### config.mk
export PLATFORM = ihp-sg13g2
export DESIGN_NAME = conv_mac_pipeline
export DESIGN_NICKNAME = d
export VERILOG_FILES = /design/src/rtl/conv_mac_pipeline.sv
export SDC_FILE = /design/constraint.sdc
export NUM_CORES = 1
export LEC_CHECK = 0
export ABC_CLOCK_PERIOD_IN_PS = 1400
export BUFFER_PORTS_ARGS = -buffer_cell sg13g2_buf_2
export CORE_AREA = 18 18 252 255
export DETAILED_ROUTE_END_ITERATION = 12
export DIE_AREA = 0 0 270 273
export PLACE_DENSITY = 0.49
export SYNTH_ARGS = -nofsm -noshare
export SYNTH_HDL_FRONTEND = slang
export SYNTH_SLANG_ARGS = --single-unit
### constraint.sdc
create_clock -name clk -period 1.4 [get_ports clk]
set_input_delay 0.14 -clock clk [delete_from_list [all_inputs] [get_ports clk]]
set_output_delay 0.14 -clock clk [all_outputs]
set_load 0.03 [all_outputs]
### src/rtl/conv_mac_pipeline.sv
// Pipelined TAPS-wide multiply / adder-tree / window-accumulate engine for convolution.
// Define CONV_SAT_EN to saturate results above 2^OW-1 and flag out_ovf; otherwise results wrap.
module conv_mac_pipeline #(
  parameter int TAPS      = 4,
  parameter int DW        = 4,
  parameter int WW        = 4,
  parameter int MAX_BEATS = 9,
  parameter int OW        = 12
) (
  input  logic                 clk,
  input  logic                 rst_n,
  input  logic                 in_valid,
  input  logic                 in_last,
  input  logic [TAPS*DW-1:0]   In_IFM,
  input  logic [TAPS*WW-1:0]   In_Weight,
  output logic [OW-1:0]        Out_OFM,
  output logic                 out_valid,
  output logic                 out_ovf
);

  localparam int L  = $clog2(TAPS);
  localparam int BW = $clog2(MAX_BEATS + 1);
  localparam int PW = DW + WW;
  localparam int AW = PW + L + BW;

  logic               s0_v;
  logic               s0_last;
  logic [TAPS*DW-1:0] ifm_r;
  logic [TAPS*WW-1:0] wt_r;

  // NOTE: sequential state uses non-blocking assignments so every register samples
  // pre-edge values and stage ordering cannot create races.
  always_ff @(posedge clk or negedge rst_n) begin
    if (!rst_n) begin
      s0_v    <= 1'b0;
      s0_last <= 1'b0;
      ifm_r   <= '0;
      wt_r    <= '0;
    end else begin
      s0_v <= in_valid;
      if (in_valid) begin
        s0_last <= in_last;
        ifm_r   <= In_IFM;
        wt_r    <= In_Weight;
      end
    end
  end

  // Level 0 holds the products; level k holds TAPS>>k partial sums, each one bit wider.
  for (genvar lv = 0; lv <= L; lv++) begin : g_lvl
    localparam int N = TAPS >> lv;
    localparam int W = PW + lv;
    logic         v;
    logic         last;
    logic [W-1:0] sum [N];

    if (lv == 0) begin : g_mul
      // NOTE: the operand arrays are reset as well, so no stale data survives a
      // mid-window reset; they are plain flops here, not RAM.
      always_ff @(posedge clk or negedge rst_n) begin
        if (!rst_n) begin
          v    <= 1'b0;
          last <= 1'b0;
          for (int j = 0; j < N; j++) sum[j] <= '0;
        end else begin
          v <= s0_v;
          if (s0_v) begin
            last <= s0_last;
            for (int j = 0; j < N; j++)
              sum[j] <= W'(ifm_r[j*DW +: DW]) * W'(wt_r[j*WW +: WW]);
          end
        end
      end
    end else begin : g_add
      always_ff @(posedge clk or negedge rst_n) begin
        if (!rst_n) begin
          v    <= 1'b0;
          last <= 1'b0;
          for (int j = 0; j < N; j++) sum[j] <= '0;
        end else begin
          v <= g_lvl[lv-1].v;
          if (g_lvl[lv-1].v) begin
            last <= g_lvl[lv-1].last;
            for (int j = 0; j < N; j++)
              sum[j] <= W'(g_lvl[lv-1].sum[2*j]) + W'(g_lvl[lv-1].sum[2*j+1]);
          end
        end
      end
    end
  end

  logic          acc_v;
  logic [AW-1:0] acc;
  logic [AW-1:0] acc_sum;
  logic [BW-1:0] beat_cnt;
  logic          win_close;
  logic          done;
  logic [AW-1:0] res;

  assign acc_v = g_lvl[L].v;

  // NOTE: every signal driven here is assigned on every path, so no latch is inferred.
  always_comb begin
    acc_sum   = acc + AW'(g_lvl[L].sum[0]);
    win_close = g_lvl[L].last || (beat_cnt == BW'(MAX_BEATS - 1));
  end

  always_ff @(posedge clk or negedge rst_n) begin
    if (!rst_n) begin
      acc      <= '0;
      beat_cnt <= '0;
      res      <= '0;
      done     <= 1'b0;
    end else begin
      done <= acc_v && win_close;
      if (acc_v) begin
        if (win_close) begin
          res      <= acc_sum;
          acc      <= '0;
          beat_cnt <= '0;
        end else begin
          acc      <= acc_sum;
          beat_cnt <= beat_cnt + 1'b1;
        end
      end
    end
  end

  // Range handling sits in its own stage so the accumulate adder stays off this path.
  logic [OW-1:0] ofm_next;
  logic          ovf_next;

  always_comb begin
`ifdef CONV_SAT_EN
    ovf_next = (res >> OW) != '0;
    ofm_next = ovf_next ? '1 : OW'(res);
`else
    ovf_next = 1'b0;
    ofm_next = OW'(res);
`endif
  end

  always_ff @(posedge clk or negedge rst_n) begin
    if (!rst_n) begin
      Out_OFM   <= '0;
      out_valid <= 1'b0;
      out_ovf   <= 1'b0;
    end else begin
      out_valid <= done;
      if (done) begin
        Out_OFM <= ofm_next;
        out_ovf <= ovf_next;
      end
    end
  end

endmodule

==> run summary, run 1 <==
TritonRoute pass-1 iters - 5
Mapped cell area - 16300 um2
Total wire length - 28700 um
Nets - 1414
RSZ-0062 raised after global routing - true
Core Rows - 62
Clock buffer depth - 3
Vias post-DR - 7787
ANT cells - 0
Clk pwr share - 28.3%
Switching Fraction - 25.8%
Largest stage delay on the critical path - 0.20 ns
Slew HR - 90.6%
Psw - 0.00449 W
Ranking of synthesized cells by area - dfrbpq_1 (43%), mux2_1 (7.8%), xnor2_1 (7.4%)
Avg Inst Size Synth - 15.6 um2
Tap Cells - 0
Grt ovf - 0
DR iter-0 viols - 292
Wire length of the first global-routing pass - 47200 um
CTS tree - done
Worst path arrival time - 1.78 ns
Status - finished with violations
Placer Congestion - 0.479
Mapped Cells - 1041
Area leader, netlist - dfrbpq_1
Max-fanout violation count - 1
PD cells - 846 nW/um2
Number of vias per cell - 5.60
# DRC - 0
Inserted Clock Buffers - 49
Number of global-route vias before repair - 8048
Die Width - 270 um
Slowest cell on the critical path - dfrbpq_2
Multi-input gate area - 8460 um2
Endpoint type of the worst setup path - register
Synth unique cells - 35
YS warnings - 1
Die ar. - 73700 um2
DP Worst Slack - -0.142 ns
Synthesized flop and latch total - 142
H-tree lvl count - 5
Clk sink count - 142
Share of the synthesized area in the top cell type - 42.8%
All-Layer GR Usage - 5.22%
Sequential share of power - 44.0%
Setup crit start kind - register
Minimum clock period - 1.53 ns
Setup CP Type - register to register
Worst hold path class - input port to register
Post-layout util - 37.5%
Post-DP HPWL - 21500 um
CP Max Fanout - 4
Logic gate share of total power - 27.7%
CP Cell Sequence - nand3_1, a221oi_1, o21ai_1, a21oi_2, nor4_2, nor4_2, o21ai_1, xnor2_1, mux2_1
Int Pwr - 0.0129 W
Metal4 routed WL - 286 um
Wl on Metal2 - 15300 um
FF+latch area - 7000 um2
Post-route insts no fill - 1390
CP Data Required Time - 1.65 ns
CTS root buffer - buf_8
Largest net degree at the start of global routing - 17
Final period util - 109%
Post-synth top cells - dfrbpq_1 (142), o21ai_1 (124), nand2_1 (119)
Core ar. - 54800 um2
Main synth FF type - dfrbpq_1
Dpl cells - 1259
I/O pin total - 50
Share of layout cells above drive strength 1 - 14.7%
Area Overhead vs Synth - 26.2%
Die Height - 273 um
Final Setup Violations - 16
Final Hold Vio Count - 0
Initial antenna violation count - 0
Most common cell in the netlist - dfrbpq_1
Worst skew pair latency - 0.37 ns
Final setup margin - -0.128 ns
Initial core utilization - 29.7%
Maximum VDD drop - 22400 uV
Post-DRT Antenna Nets - 0
Mapped Nets - 1077
Tightest Pin Transition - 0.235 ns
Max-cap viol count - 0
Max-slew violation count - 0
DR WL Metal3 - 13000 um
Pwr Total - 0.0174 W
F_max - 654 MHz
IO Port Bufs - 48
Clk slew on worst S/H paths - 0.03 ns
Fill cells - 3524
Clock skew - 0.00599 ns
Drt wl/cell - 20.6 um
Sequential fraction of the synthesis area - 42.8%
Pleak - 2260 nW
Failing checks - fanout limit, setup timing
-- through the flow --
step	setup TNS, ns	instance area, um2	hold WS (ns)
after floorplan	-0.242	16300	0.172
after global placement	-0.930	17800	0.272
after detailed placement	-1.33	17800	0.277
after CTS	-1.07	20200	0.0536
after global routing	-4.41	20500	0.0557
final	-1.28	20500	0.0687
-- power groups by stage --
stage          Combinational, W  Sequential [W]  Clock, W
2_1_floorplan           0.00345         0.00755         0
3_3_place_gp            0.00449         0.00766         0
3_5_place_dp            0.00451         0.00767         0
4_1_cts                 0.00474         0.00765   0.00500
5_1_grt                 0.00539         0.00778   0.00522
6_report                0.00480         0.00764   0.00492
-- repair_timing --
| action | 4_1_cts | 5_1_grt |
|---|---|---|
| setup endpoints to repair | 23 | 41 |
| hold buffers | 34 | 0 |
| setup buffers | 25 | 25 |
| pin swaps | 26 | 65 |
| resized for setup | 28 | 55 |
| cloned | 0 | 0 |
| endpoints found under the hold margin | 33 | 0 |
-- critical path, delay by kind of cell, from the launching register on --
family	cells	cell delay [ns]
xor gates and xnor gates	1	0.13
muxes	1	0.12
and+or+nand+nor	3	0.33
DFF	1	0.20
AOI/OAI and AO/OA	4	0.63
-- routing by layer --
metal | up-vias | GRT usage [%] | part of all wire, %
Metal5 | - | 0 | 0
Metal3 | 51 | 8.84 | 45
Metal2 | 3392 | 12.4 | 54
Metal1 | 4344 | - | -
Metal4 | 0 | 0 | 1.0
-- cells by family after synthesis --
| kind of cell | Yosys count | share of synthesized area (%) |
|---|---|---|
| multiplexers | 70 | 7.82 |
| XOR/XNOR | 112 | 10.0 |
| AND/OR/NAND/NOR | 349 | 18.3 |
| buffers and inverters | 120 | 6.16 |
| other | 1 | 0.0447 |
| AO/OA/AOI/OAI | 247 | 14.9 |
| flip-flops | 142 | 42.8 |
-- cell usage in the layout (no fill, tap or decap), drive strengths merged, types with 6 or more instances in the layout --
master / n
and2: 24
nand2: 122
nor2b: 12
inv: 53
dlygate4sd3: 34
a21oi: 71
nand2b: 21
a21o: 16
xor2: 29
nand4: 7
nor2: 69
buf: 382
nor3: 19
a22oi: 25
dfrbpq: 142
xnor2: 83
nand3b: 7
or2: 17
nor4: 8
or3: 7
mux2: 70
o21ai: 124
nand3: 28
and3: 6
a221oi: 11
-- layout make-up --
class / count / share of cell area, %
Sequential cell: 142 / 34.1
Timing Repair Buffer: 367 / 15.9
Clock inverter: 14 / 0.371
Inverter: 39 / 1.04
Multi-Input combinational cell: 778 / 41.2
Clock buffer: 49 / 7.33
Tie cell: 1 / 0.0354
-- worst paths after layout --
kind / end / depth (start not counted) / start / slack [ns]
setup / recovery: res[11] / 9 / acc[1] / -0.13
hold / removal: wt_r[0] / 2 / in_valid / 0.07
setup reg to reg: res[11] / 9 / acc[1] / -0.13
hold reg to reg: res[7] / 2 / res[7] / 0.28
max in group asynchronous: g_lvl[0].sum[23] / 4 / rst_n / 0.90
min in group asynchronous: g_lvl[0].sum[8] / 2 / rst_n / 0.19
-- flip-flops by register name, indices dropped and copies added, names as in the netlist, 2 cells and up --
name / count
wt_r: 16
g_lvl.last: 3
g_lvl.v: 2
ifm_r: 16
acc: 12
g_lvl.sum: 60
Out_OFM: 12
res: 12
beat_cnt: 4
Power figures use the tool's default switching activity.
==> inputs of run 2 (changes only) <==
--- a/config.mk
+++ b/config.mk
@@ -11,6 +11,7 @@
 export DETAILED_ROUTE_END_ITERATION = 12
 export DIE_AREA = 0 0 270 273
 export PLACE_DENSITY = 0.49
+export RECOVER_POWER = 25
 export SYNTH_ARGS = -nofsm -noshare
 export SYNTH_HDL_FRONTEND = slang
 export SYNTH_SLANG_ARGS = --single-unit
==> run 2 against run 1 <==
The flow still finishes with violations (fanout limit, setup timing). Power barely moved. Core utilization barely moved. Die area did not move. Worst setup slack improved by 0.0045 ns. First-iteration DRC count fell by 13%. Via count barely moved. Critical path type unchanged. Largest cell class unchanged. Largest power group unchanged. Highest routed layer unchanged.
==> run summary, run 2 (synthesis gave the netlist of run 1 again) <==
Final setup margin - -0.123 ns (was -0.128 ns)
F_max - 656 MHz (was 654 MHz)
Top flop regs - g_lvl.sum x60, ifm_r x16, wt_r x16 (unchanged)
IO Port Bufs - 48 (unchanged)
CP delay by family, top - compound AO/OA/AOI/OAI gates (unchanged)
Worst path arrival time - 1.77 ns (was 1.78 ns)
Post-DP HPWL - 21500 um (unchanged)
Hold Path Sink - wt_r[0] (unchanged)
Clock buffer depth - 3 (unchanged)
Clk sink count - 142 (unchanged)
Die Height - 273 um (unchanged)
Failing checks - fanout limit, setup timing (unchanged)
Vias post-DR - 7794 (was 7787)
Inserted Clock Buffers - 49 (unchanged)
Psw - 0.00449 W (about the same)
Worst hold path depth - 2 (unchanged)
Post-DRT Antenna Nets - 0 (unchanged)
Largest Register - g_lvl.sum (unchanged)
ANT cells - 0 (unchanged)
Largest net degree at the start of global routing - 17 (unchanged)
Max reg flops - 60 (unchanged)
Logic gate share of total power - 27.6% (was 27.7%)
# DRC - 0 (unchanged)
Worst reg2reg path startpoint - acc[1] (unchanged)
Maximum VDD drop - 22400 uV (about the same)
I/O pin total - 50 (unchanged)
R2r endpoint - res[11] (unchanged)
DP Worst Slack - -0.142 ns (unchanged)
Clk pwr share - 28.3% (about the same)
Core Rows - 62 (unchanged)
Endpoint type of the worst setup path - register (unchanged)
Placer Congestion - 0.479 (unchanged)
Initial antenna violation count - 0 (unchanged)
Final Setup Violations - 16 (unchanged)
Switching Fraction - 25.8% (about the same)
CP Max Fanout - 4 (unchanged)
Hold Startpoint - in_valid (unchanged)
Drt wl/cell - 20.6 um (about the same)
Initial core utilization - 29.7% (unchanged)
Clk slew on worst S/H paths - 0.03 ns (about the same)
H-tree lvl count - 5 (unchanged)
CP Cell Sequence - nand3_1, a221oi_1, o21ai_1, a21oi_2, nor4_2, nor4_2, o21ai_1, xnor2_1, mux2_1 (unchanged)
Largest stage delay on the critical path - 0.20 ns (about the same)
Grt ovf - 0 (unchanged)
Pleak - 2260 nW (about the same)
Clock skew - 0.00628 ns (was 0.00599 ns)
PD cells - 847 nW/um2 (was 846 nW/um2)
Worst hold path class - input port to register (unchanged)
Slew HR - 90.4% (was 90.6%)
Int Pwr - 0.0129 W (about the same)
FF-to-FF setup slack - -0.12 ns (was -0.13 ns)
All-Layer GR Usage - 5.22% (unchanged)
Sequential share of power - 44.0% (about the same)
Tap Cells - 0 (unchanged)
Setup CP Type - register to register (unchanged)
Worst skew pair latency - 0.37 ns (about the same)
Number of vias per cell - 5.61 (was 5.60)
Final period util - 109% (about the same)
Area Overhead vs Synth - 26.2% (about the same)
Final instance area - 20500 um2 (about the same)
Number of global-route vias before repair - 8048 (unchanged)
Slowest cell on the critical path - dfrbpq_2 (unchanged)
CTS tree - done (unchanged)
CTS root buffer - buf_8 (unchanged)
Die Width - 270 um (unchanged)
CP Data Required Time - 1.65 ns (about the same)
Share of layout cells above drive strength 1 - 14.3% (was 14.7%)
Leading cell types in the layout, fill and taps excluded - buf_1 (245), o21ai_1 (124), dfrbpq_1 (119), nand2_1 (115), xnor2_1 (83) (was buf_1 (239), o21ai_1 (124), dfrbpq_1 (119), nand2_1 (115), buf_2 (84))
Commonest non-fill, non-tap cell in the layout - buf_1 (unchanged)
RSZ-0062 raised after global routing - true (unchanged)
Nets - 1414 (unchanged)
TritonRoute pass-1 iters - 4 (was 5)
Status - finished with violations (unchanged)
DR iter-0 viols - 255 (was 292)
DP Area - 17800 um2 (unchanged)
Max-slew violation count - 0 (unchanged)
FF-to-FF path depth - 9 (unchanged)
Die ar. - 73700 um2 (unchanged)
Buf+Inv Stages, Crit Path - 0 (unchanged)
Post-layout util - 37.4% (was 37.5%)
Core ar. - 54800 um2 (unchanged)
Final Hold Vio Count - 0 (unchanged)
Wire length of the first global-routing pass - 47200 um (unchanged)
Minimum clock period - 1.52 ns (was 1.53 ns)
Total wire length - 28700 um (about the same)
Max-cap viol count - 0 (unchanged)
Max-fanout violation count - 1 (unchanged)
Tightest Pin Transition - 0.240 ns (was 0.235 ns)
Setup crit start kind - register (unchanged)
-- run 2: layout make-up --
type / instances / area (um2)
fillers: 3527 / 34300
inverters: 39 / 214
clock buffers: 49 / 1500
repair buffers: 367 / 3250
tie cells: 1 / 7.26
multi-input cells: 778 / 8460
flip-flops and latches: 142 / 7000
clock inverters: 14 / 76.2
-- run 2: layer usage --
| layer | part of all wire [%] | global-route usage (%) | vias to the layer above | wire length [um] |
|---|---|---|---|---|
| Metal2 | 53 | 12.4 | 3394 | 15200 |
| Metal1 | - | - | 4344 | - |
| Metal3 | 45 | 8.84 | 56 | 13000 |
| Metal4 | 1.4 | 0 | 0 | 404 |
| Metal5 | 0 | 0 | - | 0 |
-- run 2: power groups by stage --
stage               clock [W]  combinational, W  sequential [W]
global placement            0           0.00449         0.00766
global route          0.00522           0.00539         0.00778
floorplan                   0           0.00345         0.00755
CTS                   0.00500           0.00474         0.00765
detailed placement          0           0.00451         0.00767
finish                0.00492           0.00480         0.00764
-- run 2: how the worst max path moves through the flow --
| stage | startpoint | end | slack [ns] | cells after the start |
|---|---|---|---|---|
| after floorplan | ifm_r[10] | g_lvl[0].sum[14] | -0.08 | 10 |
| after global placement | ifm_r[10] | g_lvl[0].sum[13] | -0.10 | 11 |
| after detailed placement | ifm_r[10] | g_lvl[0].sum[14] | -0.14 | 9 |
| after CTS | ifm_r[10] | g_lvl[0].sum[14] | -0.11 | 9 |
| after global routing | ifm_r[10] | g_lvl[0].sum[12] | -0.27 | 10 |
| final | acc[1] | res[11] | -0.12 | 9 |
-- run 2: stage by stage --
| step | total power [W] | hold slack [ns] | cells | TNS (ns) |
|---|---|---|---|---|
| final | 0.0174 | 0.137 | 1390 | -1.28 |
| after global routing | 0.0184 | 0.134 | 1390 | -4.41 |
| after CTS | 0.0174 | 0.0536 | 1380 | -1.07 |
| after detailed placement | 0.0122 | 0.277 | 1259 | -1.33 |
| after global placement | 0.0121 | 0.272 | 1259 | -0.930 |
| after floorplan | 0.0110 | 0.172 | 1041 | -0.242 |
-- run 2: worst reg2reg max path: cells and delay by family (launching register included) --
family / cells / stage delay [ns]
AO/OA/AOI/OAI: 4 / 0.63
XOR/XNOR: 1 / 0.13
flip-flops: 1 / 0.20
multiplexers: 1 / 0.12
AND/OR/NAND/NOR: 3 / 0.33
-- run 2: what timing repair did --
item	CTS	global route
endpoints found under the setup margin	23	41
cloned	0	0
pin swaps	26	65
hold buffers	34	0
resized for setup	28	55
setup buffers	25	25
endpoints found under the hold margin	33	0
